==> src/rtl/booth_array_16bit_optimized.sv <==
// Signed 16x16 radix-4 Booth multiplier, 1- or 2-stage latency
// selectable per cycle, with operand isolation on zero inputs.
module booth_array_16bit_optimized (
  input  logic        clk,
  input  logic        rst_n,
  input  logic        enable,
  input  logic [15:0] a,
  input  logic [15:0] b,
  input  logic        pipeline_en,
  output logic [31:0] prod,
  output logic        power_saved
);

  logic        zero;
  logic [15:0] hold_a;
  logic [15:0] hold_b;
  logic [15:0] op_a;
  logic [15:0] op_b;
  logic [31:0] ax;
  logic [16:0] bx;
  logic [31:0] pp [8];
  logic [31:0] sum_lo;
  logic [31:0] sum_hi;
  logic [31:0] full;
  logic [31:0] s1_lo;
  logic [31:0] s1_hi;
  logic        s1_zero;
  logic [31:0] s1_full;

  assign zero = (a == 16'd0) | (b == 16'd0);

  // A zero operand freezes the array inputs at the last non-zero pair
  assign op_a = zero ? hold_a : a;
  assign op_b = zero ? hold_b : b;

  assign ax = {{16{op_a[15]}}, op_a};
  assign bx = {op_b, 1'b0};

  for (genvar g = 0; g < 8; g++) begin : g_pp
    logic [2:0]  grp;
    logic        one;
    logic        two;
    logic        neg;
    logic [31:0] mag;
    logic [31:0] sgn;

    assign grp = bx[2*g +: 3];
    assign one = grp[1] ^ grp[0];
    assign two = (grp == 3'b011) | (grp == 3'b100);
    assign neg = grp[2] & ~(grp[1] & grp[0]);
    assign mag = two ? {ax[30:0], 1'b0} : (one ? ax : 32'd0);
    assign sgn = neg ? (~mag + 32'd1) : mag;
    assign pp[g] = sgn << (2 * g);
  end

  assign sum_lo  = pp[0] + pp[1] + pp[2] + pp[3];
  assign sum_hi  = pp[4] + pp[5] + pp[6] + pp[7];
  assign full    = sum_lo + sum_hi;
  assign s1_full = s1_lo + s1_hi;

  always_ff @(posedge clk) begin
    if (!rst_n) begin
      hold_a      <= '0;
      hold_b      <= '0;
      s1_lo       <= '0;
      s1_hi       <= '0;
      s1_zero     <= 1'b0;
      prod        <= '0;
      power_saved <= 1'b0;
    end else if (enable) begin
      if (!zero) begin
        hold_a <= a;
        hold_b <= b;
      end
      s1_lo   <= sum_lo;
      s1_hi   <= sum_hi;
      s1_zero <= zero;
      if (pipeline_en) begin
        prod        <= s1_zero ? 32'd0 : s1_full;
        power_saved <= s1_zero;
      end else begin
        prod        <= zero ? 32'd0 : full;
        power_saved <= zero;
      end
    end
  end

endmodule

==> config.mk <==
export PLATFORM = ihp-sg13g2
export DESIGN_NAME = booth_array_16bit_optimized
export DESIGN_NICKNAME = d
export VERILOG_FILES = /design/src/rtl/booth_array_16bit_optimized.sv
export SDC_FILE = /design/constraint.sdc
export NUM_CORES = 1
export LEC_CHECK = 0
export ABC_AREA = 1
export BUFFER_PORTS_ARGS = -buffer_cell sg13g2_buf_2
export CORE_AREA = 35 35 330 406
export DETAILED_ROUTE_END_ITERATION = 10
export DIE_AREA = 0 0 365 441
export PLACE_DENSITY = 0.4
export SYNTH_ARGS = -nofsm -noshare
export SYNTH_HDL_FRONTEND = slang
export SYNTH_SLANG_ARGS = --single-unit
==> constraint.sdc <==
create_clock -name clk -period 5.15 [get_ports clk]
set_input_delay 0.2575 -clock clk [delete_from_list [all_inputs] [get_ports clk]]
set_output_delay 0.2575 -clock clk [all_outputs]
set_load 0.005 [all_outputs]
# After elaboration in Yosys (flattened, before gate mapping)
# Index checks and enable logic that the tools add are counted.
[op_classes] n_addsub=16 bitwise=44 n_eq_ne=15 reduce_logical=2 mux=30
[op_table] op="adder 32 bit" n=8
[op_table] op="two-way mux 32 bit" n=6
[op_table] op="two-way mux 30 bit" n=3
[op_table] op="two-way mux 28 bit" n=3
[op_table] op="two-way mux 26 bit" n=3
[op_table] op="two-way mux 24 bit" n=3
[op_table] op="two-way mux 22 bit" n=3
[op_table] op="two-way mux 20 bit" n=3
[op_table] op="two-way mux 18 bit" n=3
[op_table] op="adder 32 x 1 -> 32 bit, second input constant" n=1
[op_table] op="logical NOT 16 bit" n=2
[op_table] op="two-way mux 16 bit" n=2
[op_table] op="inverter 32 bit" n=1
[op_table] op="adder 30 x 1 -> 30 bit, second input constant" n=1
[op_table] op="inverter 30 bit" n=1
[op_table] op="adder 28 x 1 -> 28 bit, second input constant" n=1
[op_table] op="inverter 28 bit" n=1
[op_table] op="adder 26 x 1 -> 26 bit, second input constant" n=1
[op_table] op="inverter 26 bit" n=1
[op_table] op="adder 24 x 1 -> 24 bit, second input constant" n=1
[op_table] op="inverter 24 bit" n=1
[op_table] op="adder 22 x 1 -> 22 bit, second input constant" n=1
[op_table] op="inverter 22 bit" n=1
[op_table] op="equality test 3 x 2 -> 1 bit, second input constant" n=7
[op_table] op="11 further kinds" n=49
[totals] elab_cells=114 inputBits=36 regBits=130 out_inout_bits=33

# Depth between registers and ports, before layout
# Gate-level depths: netlist of the first run.
[depth] ltp_word=15 ltp_mapped=65 ltp_nobuf=62

# Least setup slack after synthesis of the first run
# OpenSTA, ideal clock, no wires.
[synth_path] path_kind="in2reg" start="in a[5]" end="reg prod[30]" stages=55 arrival_ns=4.577 setup_ns=0.122 t_required_ns=5.028 setup_slack_ns=0.451 path_buffers=8 cell_sequence="nor2_1 nand2_2 nor2_2 nand2_2 buf_8 nand2_2 buf_16 buf_16 buf_16 buf_8 nand2b_2 o21ai_1 buf_4 inv_4 nand3_1 o21ai_1 buf_4 a22oi_1 [... 19 more ...] nand2_1 o21ai_1 nand2_2 o21ai_1 nand2_2 nor2_2 nor2_1 nor2b_2 xor2_1 xnor2_1 nand3_1 nand2_2 nand2_2 nand2_2 nand2_1 nand2_2 nand3_1 a21oi_2"
[synth_via] elab_chain_len=15 elab_cells_between_ends=103 cone_classes="15 x add/sub; 15 x eq/ne; 28 x mux; 44 x bitwise; 1 x reduce/logical"
[synth_lines] item="from (decl)" line="7" source="input logic [15:0] a,"
[synth_lines] item="logical NOT 16 bit" line="30" source="assign zero = (a == 16'd0) | (b == 16'd0);"
[synth_lines] item="OR 1 bit" line="30"
[synth_lines] item="two-way mux 16 bit"
[synth_lines] item="equality test 3 x 2 -> 1 bit, or another cell as far along" line="49" source="assign two = (grp == 3'b011) | (grp == 3'b100);"
[synth_lines] item="OR 1 bit, or another cell as far along" line="49"
[synth_lines] item="two-way mux 30 bit, or another cell as far along" line="51" source="assign mag = two ? {ax[30:0], 1'b0} : (one ? ax : 32'd0);"
[synth_lines] item="inverter 30 bit, or another cell as far along" line="52" source="assign sgn = neg ? (~mag + 32'd1) : mag;"
[synth_lines] item="adder 30 x 1 -> 30 bit, or another cell as far along" line="52"
[synth_lines] item="two-way mux 30 bit, or another cell as far along" line="52"
[synth_lines] item="adder 32 bit, on equally long branches (3 in series)" line="56, 57"
[synth_lines] item="adder 32 bit" line="58" source="assign full = sum_lo + sum_hi;"
[synth_lines] item="two-way mux 32 bit *" line="82" source="prod <= zero ? 32'd0 : full;"
[synth_lines] item="two-way mux 32 bit *" line="78" source="if (pipeline_en) begin"
[synth_lines] item="to (signal assigned)" line="79" source="prod <= s1_zero ? 32'd0 : s1_full;"
[synth_lines] item="to (signal assigned)" line="82"
[synth_lines] item="to (decl)" line="10" source="output logic [31:0] prod,"
# Mark *: on every way between the ends. The rest lies on a longest branch, timed or not.
# A chain may end at the register's enable or synchronous reset.

# Worst setup path after layout of the first run
[layout_path] start="in a[15]" end="reg prod[30]"
# Same word-level chain as after synthesis.

==> impl_metrics.py, run 1 <==
metrics = {
    "route": {
        "drt_iter0_markers": 550,
        "vias_per_cell": 5.34,
        "wire_per_inst_microns": 21.8,
        "antenna_left": 0,
        "drt-total-wl_microns": 65900,
        "dr.pass1.iters": 4,
        "vias": 16200,
        "drc": 0,
    },
    "power_and_ir_drop": {
        "swShare": 0.400,
        "power_frac_seq": 0.174,
        "power.leakage_nw": 4780,
        "intPower_mw": 5.34,
        "p_clk_frac": 0.208,
        "p_switching_mw": 3.57,
        "peakVddDrop_mv": 8.22,
        "p_per_area_mw_per_mm2": 265,
        "comb_power_share": 0.618,
    },
    "floorplanning": {
        "core-area_sq_mm": 0.108,
        "die_area_sq_mm": 0.161,
        "initial_utilization": 0.249,
        "die_w_microns": 365,
        "io_pins": 69,
        "row_count": 97,
        "tap_cells": 0,
        "die_y_microns": 441,
    },
    "synth": {
        "synth-seq-area-share": 0.207,
        "synth_warnings": 1,
        "avgSynthCellArea_sq_um": 11.3,
        "ys_ff_latch": 114,
        "synth_cell_types": 35,
        "syn_area_sq_mm": 0.0269,
        "synthCells": 2380,
    },
    "timing": {
        "setup_viol": 0,
        "max_freq_mhz": 208,
        "fin_crit_ps": 4810,
        "finalCritPeriodShare": 0.935,
        "clock_skew_ps": 21.9,
        "worst_slew_pin_slew_ps": 476,
        "rsz0062_at_grt": "true",
        "hold_viol": 0,
        "drv_fanout": 1,
        "maxSlewViolCount": 0,
        "relSlewSlack": 0.810,
    },
    "critical_path": {
        "startpoint": "a[15]",
        "cp-end-kind": "flop",
        "reg2reg_depth": 46,
        "worst_ep_arrival_time_ps": 5000,
        "cp_slowest_cell": "xor2_1",
        "critPathKind": "input port to flop",
        "r2r_slack_ps": 610,
        "crit_fanout": 7,
        "cpPeakStageDelay_ps": 170,
        "path_common_cell": "nand2_2",
        "r2r_end": "prod[30]",
        "critPathLaunchType": "input port",
        "regToRegStartpoint": "hold_b[0]",
        "required_ps": 5340,
    },
    "layout": {
        "syn2layout_area_growth_pct": 25.1,
        "fin_area_sq_mm": 0.0337,
        "layout.nets": 3052,
        "diodes": 0,
        "final_util": 0.312,
        "fin_cells": 3028,
        "drive_above_1_share": 0.127,
    },
    "placement": {
        "dpl-instance-area_sq_mm": 0.0305,
        "portBuffers": 68,
        "dp_cells": 2902,
        "place_hpwl_microns": 55600,
        "routabilityCongestion": 0.486,
    },
    "global_routing": {
        "grtUsageTotal": 0.0529,
        "grt_pass1_wl_microns": 102000,
        "grt_pass1_vias": 16200,
        "grt_max_degree": 17,
        "antenna_found_initial": 0,
        "grt_overflow": 0,
    },
    "clock_network": {
        "cts_buffer_depth": 3,
        "tritoncts": "done",
        "numCtsBuffers": 49,
        "h-tree-depth": 5,
        "cts_root_buffer": "buf_16",
        "path_clk_slew_ps": 20,
        "clock-sinks": 114,
        "clk-insertion-delay-late_ps": 310,
    },
    "min_path": {
        "holdPathStages": 3,
        "holdPathEnd": "prod[14]",
        "worstHoldPathType": "input port to flop",
        "hp-start": "enable",
    },
    "job": {
        "maxCapViolCount": 0,
    },
    "run_status": {
        "violations": "fanout limit",
        "status": "finished, violations left",
    },
}
==> critical path, delay by kind of cell <==
kind	cells	cell delay (ps)
AOI/OAI and AO/OA	5	450
xor gates and xnor gates	5	730
buffers and inverters	12	1160
and+or+nand+nor	28	2430
==> state kept, by name (all words and copies together) (netlist names) <==
register and flops:
s1_zero 1, power_saved 1, hold_a 16, prod 32
hold_b 16, s1_lo 24, s1_hi 24
==> what timing repair did <==
| action | in CTS | in global routing |
|---|---|---|
| hold buffers | 0 | 0 |
| endpoints found under the setup margin | 0 | 9 |
| gates resized for setup | 0 | 72 |
| setup buffers | 0 | 63 |
==> cell type report <==
| class | count | area [sq um] |
|---|---|---|
| multi-input cells | 1902 | 18800 |
| fillers | 7571 | 74400 |
| tie cells | 114 | 827 |
| repair buffers | 608 | 4880 |
| clock buffers | 49 | 2220 |
| flip-flops and latches | 114 | 5580 |
| clock inverters | 14 | 76.2 |
| inverters | 227 | 1330 |
==> cells in the mapped netlist <==
library cell | instances | area [sq um]
a21o_1 | 11 | 140
a21oi_1 | 264 | 2400
a21oi_2 | 6 | 87.1
a221oi_1 | 1 | 14.5
a22oi_1 | 116 | 1260
and2_1 | 17 | 154
and3_2 | 1 | 12.7
buf_1 | 98 | 711
buf_16 | 3 | 136
buf_2 | 12 | 109
buf_4 | 13 | 189
buf_8 | 10 | 236
dfrbpq_1 | 114 | 5580
inv_1 | 197 | 1070
inv_2 | 22 | 160
inv_4 | 8 | 87.1
mux2_1 | 1 | 18.1
nand2_1 | 338 | 2450
nand2_2 | 98 | 1070
nand2b_1 | 106 | 962
nand2b_2 | 14 | 203
nand3_1 | 128 | 1160
nand3b_1 | 14 | 178
nand4_1 | 5 | 54.4
nor2_1 | 167 | 1210
nor2_2 | 31 | 337
nor2b_1 | 62 | 562
nor2b_2 | 11 | 140
nor3_1 | 4 | 36.3
o21ai_1 | 205 | 1860
or2_1 | 9 | 81.6
or3_1 | 1 | 12.7
tiehi | 1 | 7.26
xnor2_1 | 177 | 2570
xor2_1 | 115 | 1670
==> kinds of logic after synthesis <==
group,synth area share
AO/OA/AOI/OAI,0.214
XOR/XNOR,0.157
buffers and inverters,0.100
flip-flops,0.207
multiplexers,0.000674
other,0.000269
AND/OR/NAND/NOR,0.320
==> placed cells by master, fill, tap and decap left out, types with 59 or more instances in the layout <==
cell type  instances
xnor2_1          177
tiehi            114
nand2_2          116
nand3_1          128
dfrbpq_1         114
buf_2             88
a21oi_1          257
a22oi_1          116
nand2b_1         106
inv_1            207
nor2b_1           59
buf_1            500
o21ai_1          205
xor2_1           115
nor2_1           162
nand2_1          320
==> stage by stage <==
| step | power [mW] | setup slack [ps] | setup TNS [ps] | hold slack (ps) |
|---|---|---|---|---|
| 3_5_place_dp | 7.00 | -146 | -540 | 314 |
| 4_1_cts | 8.90 | 266 | 0 | 90.2 |
| 6_report | 8.92 | 336 | 0 | 219 |
| 5_1_grt | 9.82 | -81.9 | -374 | 138 |
| 3_3_place_gp | 6.97 | -76.6 | -116 | 309 |
| 2_1_floorplan | 5.21 | 451 | 0 | 299 |
==> power by group through the flow <==
stage	Sequential [mW]	Combinational [mW]	Clock [mW]
final	1.55	5.51	1.86
after global routing	1.57	6.30	1.94
after CTS	1.56	5.45	1.89
after detailed placement	1.56	5.44	0
after global placement	1.56	5.40	0
after floorplan	1.54	3.67	0
==> per-layer routing <==
layer	track usage	vias to the layer above	wire, microns
Metal1	-	8998	-
Metal4	0	0	1050
Metal5	0	-	0
Metal2	0.128	7044	35800
Metal3	0.0873	142	29000
==> worst max path at each step <==
stage / depth (start not counted) / end
floorplan: 55 / prod[30]
global placement: 54 / prod[30]
detailed placement: 51 / prod[30]
CTS: 51 / prod[30]
global route: 52 / prod[30]
finish: 50 / prod[30]
(Power assumes the default switching activity.)
==> run 2: changes to the inputs <==
--- a/config.mk
+++ b/config.mk
@@ -7,9 +7,10 @@
 export LEC_CHECK = 0
 export ABC_AREA = 1
 export BUFFER_PORTS_ARGS = -buffer_cell sg13g2_buf_2
-export CORE_AREA = 35 35 330 406
+export CORE_AREA = 18 18 313 389
+export CTS_BUF_LIST = sg13g2_buf_8
 export DETAILED_ROUTE_END_ITERATION = 10
-export DIE_AREA = 0 0 365 441
+export DIE_AREA = 0 0 331 407
 export PLACE_DENSITY = 0.4
 export SYNTH_ARGS = -nofsm -noshare
 export SYNTH_HDL_FRONTEND = slang
==> impl_metrics.py, run 2 (synthesis gave the netlist of run 1 again) <==
metrics = {
    "route": {
        "drt-metal2-wl_microns": 34100,
        "drt-total-wl_microns": 64400,
        "dr_wl_metal4_microns": 680,
        "dr.pass1.iters": 4,
        "antenna_left": 0,
        "drc": 0,
        "vias_per_cell": 5.34,
        "drt_iter0_markers": 527,
        "vias": 16300,
        "wl_metal3_microns": 29600,
        "top_layer_used": "Metal4",
        "wire_per_inst_microns": 21.1,
    },
    "clock_network": {
        "clock-sinks": 114,
        "path_clk_slew_ps": 30,
        "postCtsHoldBufs": 0,
        "h-tree-depth": 5,
        "cts_buffer_depth": 3,
        "numCtsBuffers": 49,
        "tritoncts": "done",
        "clk-insertion-delay-late_ps": 330,
        "cts_root_buffer": "buf_8",
    },
    "timing": {
        "clock_skew_ps": 13.7,
        "setup_viol": 0,
        "max_freq_mhz": 206,
        "rsz0062_at_grt": "true",
        "worst_slew_pin_slew_ps": 394,
        "hold_viol": 0,
        "maxSlewViolCount": 0,
        "relSlewSlack": 0.843,
        "drv_fanout": 1,
        "finalCritPeriodShare": 0.941,
        "fin_crit_ps": 4840,
    },
    "critical_path": {
        "crit_fanout": 7,
        "cp_slowest_cell": "xor2_1",
        "cp-end-kind": "flop",
        "cpPeakStageDelay_ps": 200,
        "endpoint": "prod[27]",
        "reg2reg_depth": 47,
        "startpoint": "a[3]",
        "critPathLaunchType": "input port",
        "critPathKind": "input port to flop",
        "r2r_end": "prod[27]",
        "required_ps": 5350,
        "worst_ep_arrival_time_ps": 5050,
        "r2r_slack_ps": 510,
        "regToRegStartpoint": "hold_b[0]",
        "path_common_cell": "nand2_2",
    },
    "run_status": {
        "status": "finished, violations left",
        "violations": "fanout limit",
    },
    "global_routing": {
        "antenna_found_initial": 0,
        "grt_overflow": 0,
        "grtUsageTotal": 0.0628,
        "grt_pass1_vias": 16500,
        "grt_pass1_wl_microns": 101000,
        "grt_max_degree": 17,
    },
    "layout": {
        "layout_common_cells": "buf_1, nand2_1, a21oi_1",
        "regMostFlops": "prod",
        "syn2layout_area_growth_pct": 21.0,
        "fin_cells": 3045,
        "fin_area_sq_mm": 0.0326,
        "multi_input_area_sq_mm": 0.0188,
        "fill_cells": 7686,
        "reg_top3": "prod: 32 flops, s1_hi: 24 flops, s1_lo: 24 flops",
        "mostFrequentLayoutCell": "buf_1",
        "layout.nets": 3069,
        "largest_reg_flops": 32,
        "drive_above_1_share": 0.123,
        "diodes": 0,
        "seq_area_sq_mm": 0.00558,
    },
    "floorplanning": {
        "initial_utilization": 0.249,
        "die_y_microns": 407,
        "core-area_sq_mm": 0.108,
        "row_count": 97,
        "die_w_microns": 331,
        "tap_cells": 0,
        "die_area_sq_mm": 0.135,
        "io_pins": 69,
    },
    "job": {
        "maxCapViolCount": 0,
    },
    "placement": {
        "routabilityCongestion": 0.482,
        "dp_cells": 2939,
        "dpl-instance-area_sq_mm": 0.0308,
        "portBuffers": 68,
        "place_hpwl_microns": 54300,
    },
    "power_and_ir_drop": {
        "p_per_area_mw_per_mm2": 255,
        "power.leakage_nw": 4800,
        "peakVddDrop_mv": 7.67,
    },
    "min_path": {
        "worstHoldPathType": "input port to flop",
    },
}
==> run 2: cell types whose count changed in the layout (fill, tap and decap cells not counted), moves of 2 or more <==
cell and delta:
buf_2 +7, nor2_2 -4, nand2_2 -7, buf_16 -49, nand2_1 +7, nor2_1 +4, buf_8 +39, a21oi_2 +2
buf_1 +19, a21oi_1 -2
==> run 2: how the worst min path moves through the flow <==
| stage | slack (ps) | start | to | depth (start not counted) |
|---|---|---|---|---|
| 2_1_floorplan | 300 | hold_a[2] | hold_a[2] | 2 |
| 3_3_place_gp | 310 | hold_a[13] | hold_a[13] | 2 |
| 3_5_place_dp | 310 | prod[23] | prod[23] | 2 |
| 4_1_cts | 170 | rst_n | s1_hi[8] | 3 |
| 5_1_grt | 170 | rst_n | s1_hi[10] | 3 |
| 6_report | 210 | rst_n | s1_hi[8] | 3 |
==> run 2: what timing repair did <==
item / in CTS / in global routing
setup buffers: 0 / 43
hold endpoints to repair: 0 / 0
gates resized for setup: 0 / 45
setup endpoints to repair: 0 / 9
==> run 2: routing by layer <==
| metal | GRT usage | vias up |
|---|---|---|
| Metal1 | - | 9021 |
| Metal5 | 0 | - |
| Metal3 | 0.108 | 125 |
| Metal4 | 0.000310 | 0 |
| Metal2 | 0.146 | 7124 |
==> run 2: report_power, final <==
group / switching (mW) / internal (mW)
Sequential: 0.0789 / 1.47
Clock: 0.378 / 0.703
Combinational: 3.08 / 2.59
Total: 3.54 / 4.77
==> run 2: area by class of cell <==
class	count	share of cell area
flip-flops and latches	114	0.171
multi-input cells	1902	0.575
clock inverters	14	0.00234
repair buffers	625	0.149
inverters	227	0.0409
clock buffers	49	0.0355
tie cells	114	0.0254
==> run 2: worst max-delay path, delay by kind of cell <==
kind | cells | cell delay, ps
buf+inv | 9 | 680
xor+xnor | 4 | 630
simple gates | 34 | 2870
compound gates | 6 | 620
==> run 2: metrics by stage <==
step            util  power, mW  hold slack [ps]  setup WS [ps]  TNS (ps)
6_report       0.302       8.31              210            305         0
5_1_grt        0.302       9.22              171           -193     -1010
4_1_cts        0.297       8.27              172            201         0
3_5_place_dp   0.285       7.16              313           -159      -767
3_3_place_gp   0.285       7.12              308           -104      -290
2_1_floorplan      -       5.21              299            451         0
==> run 3: changes to the inputs <==
--- a/config.mk
+++ b/config.mk
@@ -7,11 +7,10 @@
 export LEC_CHECK = 0
 export ABC_AREA = 1
 export BUFFER_PORTS_ARGS = -buffer_cell sg13g2_buf_2
-export CORE_AREA = 18 18 313 389
+export CORE_AREA = 20 20 315 391
 export CTS_BUF_LIST = sg13g2_buf_8
 export DETAILED_ROUTE_END_ITERATION = 10
-export DIE_AREA = 0 0 331 407
-export PLACE_DENSITY = 0.4
+export DIE_AREA = 0 0 335 411
 export SYNTH_ARGS = -nofsm -noshare
 export SYNTH_HDL_FRONTEND = slang
 export SYNTH_SLANG_ARGS = --single-unit
==> impl_metrics.py, run 3 (synthesis gave the netlist of run 1 again) <==
metrics = {
    "placement": {
        "place_hpwl_microns": 47900,
        "portBuffers": 68,
        "dpl-instance-area_sq_mm": 0.0285,
        "routabilityCongestion": 0.484,
        "dp_cells": 2629,
    },
    "global_routing": {
        "antenna_found_initial": 0,
        "grt_max_degree": 17,
        "grt_pass1_vias": 14800,
        "grt_use_metal2": 0.138,
        "grt_use_metal4": 0.000275,
        "grt_busiest_layer": "Metal2",
        "grtUsageTotal": 0.0542,
        "grt_overflow": 0,
        "grt_pass1_wl_microns": 90700,
        "grt_use_metal3": 0.0841,
    },
    "floorplanning": {
        "tap_cells": 0,
        "die_area_sq_mm": 0.138,
        "initial_utilization": 0.249,
        "row_count": 97,
        "die_w_microns": 335,
        "die_y_microns": 411,
        "core-area_sq_mm": 0.108,
        "io_pins": 69,
    },
    "clock_network": {
        "clk-insertion-delay-late_ps": 320,
        "tritoncts": "done",
        "cts_root_buffer": "buf_8",
        "path_clk_slew_ps": 30,
        "cts_buffer_depth": 3,
        "numCtsBuffers": 49,
        "clock-sinks": 114,
        "h-tree-depth": 5,
    },
    "route": {
        "antenna_left": 0,
        "drt-total-wl_microns": 58200,
        "vias": 15500,
        "dr.pass1.iters": 5,
        "vias_per_cell": 5.57,
        "wire_per_inst_microns": 20.9,
        "drc": 0,
        "drt_iter0_markers": 787,
    },
    "run_status": {
        "status": "finished, violations left",
        "violations": "fanout limit",
    },
    "layout": {
        "final_util": 0.284,
        "regMostFlops": "prod",
        "largest_reg_flops": 32,
        "fin_area_sq_mm": 0.0307,
        "drive_above_1_share": 0.135,
        "fill_cells": 7661,
        "mostFrequentLayoutCell": "nand2_1",
        "seq_area_sq_mm": 0.00558,
        "reg_top3": "prod: 32 flops, s1_hi: 24 flops, s1_lo: 24 flops",
        "multi_input_area_sq_mm": 0.0188,
        "layout.nets": 2801,
        "layout_common_cells": "nand2_1, buf_1, a21oi_1",
        "fin_cells": 2777,
        "diodes": 0,
        "syn2layout_area_growth_pct": 13.9,
    },
    "timing": {
        "fin_crit_ps": 4880,
        "setup_viol": 0,
        "max_freq_mhz": 205,
        "finalCritPeriodShare": 0.948,
        "rsz0062_at_grt": "true",
        "relSlewSlack": 0.859,
        "maxSlewViolCount": 0,
        "hold_viol": 0,
        "worst_slew_pin_slew_ps": 355,
        "clock_skew_ps": 10.2,
        "drv_fanout": 1,
    },
    "critical_path": {
        "regToRegStartpoint": "hold_b[0]",
        "crit_fanout": 6,
        "cpPeakStageDelay_ps": 160,
        "path_common_cell": "nand2_2",
        "critPathKind": "input port to flop",
        "r2r_slack_ps": 470,
        "cp_slowest_cell": "o21ai_1",
        "required_ps": 5340,
        "r2r_end": "prod[21]",
        "cp-end-kind": "flop",
        "reg2reg_depth": 50,
        "critPathLaunchType": "input port",
        "worst_ep_arrival_time_ps": 5070,
    },
    "min_path": {
        "holdPathStages": 2,
        "hp-start": "enable",
        "holdPathEnd": "s1_lo[2]",
        "worstHoldPathType": "input port to flop",
    },
    "job": {
        "maxCapViolCount": 0,
    },
    "power_and_ir_drop": {
        "peakVddDrop_mv": 8.49,
        "power.leakage_nw": 4920,
        "p_per_area_mw_per_mm2": 247,
    },
}
## run 3: worst max-delay path: cells and delay by family
| kind | cells | cell delay, ps |
|---|---|---|
| AO/OA/AOI/OAI | 6 | 580 |
| buffers and inverters | 20 | 1410 |
| XOR/XNOR | 1 | 140 |
| AND/OR/NAND/NOR | 36 | 2630 |
## run 3: metal layers
metal | share of wire | routed length (microns)
Metal5 | 0 | 0
Metal4 | 0.035 | 2020
Metal3 | 0.42 | 24200
Metal2 | 0.55 | 32000
## run 3: how the worst max path moves through the flow
stage,startpoint,to,slack [ps],depth (start not counted)
after floorplan,a[5],prod[30],450,55
after global placement,b[13],prod[30],-70,47
after detailed placement,b[13],prod[27],-110,50
after CTS,b[13],prod[27],250,50
after global routing,a[3],prod[21],-250,52
final,b[10],prod[21],270,63
## run 3: report_power, final
part	switching [mW]	total (mW)	internal, mW
combinational	2.84	4.96	2.12
sequential	0.0834	1.55	1.47
clock	0.350	1.06	0.702
## run 3: area by class of cell
type | instances | share of cell area
clock buffer | 49 | 0.0377
clock inverter | 14 | 0.00248
inverter | 227 | 0.0433
multi-input combinational | 1902 | 0.612
sequential | 114 | 0.182
tie | 114 | 0.0270
timing repair buffer | 357 | 0.0954
## run 3: repair_timing
action | 4_1_cts | 5_1_grt
hold buffers | 0 | 0
gates resized for setup | 0 | 70
setup buffers | 0 | 85
setup endpoints to repair | 0 | 10
## run 3: per-stage QoR
| step | setup TNS (ps) | hold WS [ps] | power [mW] | worst slack [ps] |
|---|---|---|---|---|
| floorplan | 0 | 299 | 5.21 | 451 |
| global route | -1130 | 135 | 8.32 | -248 |
| detailed placement | -320 | 307 | 6.11 | -111 |
| global placement | -162 | 309 | 6.05 | -71.5 |
| finish | 0 | 160 | 7.57 | 270 |
| CTS | 0 | 124 | 7.19 | 255 |
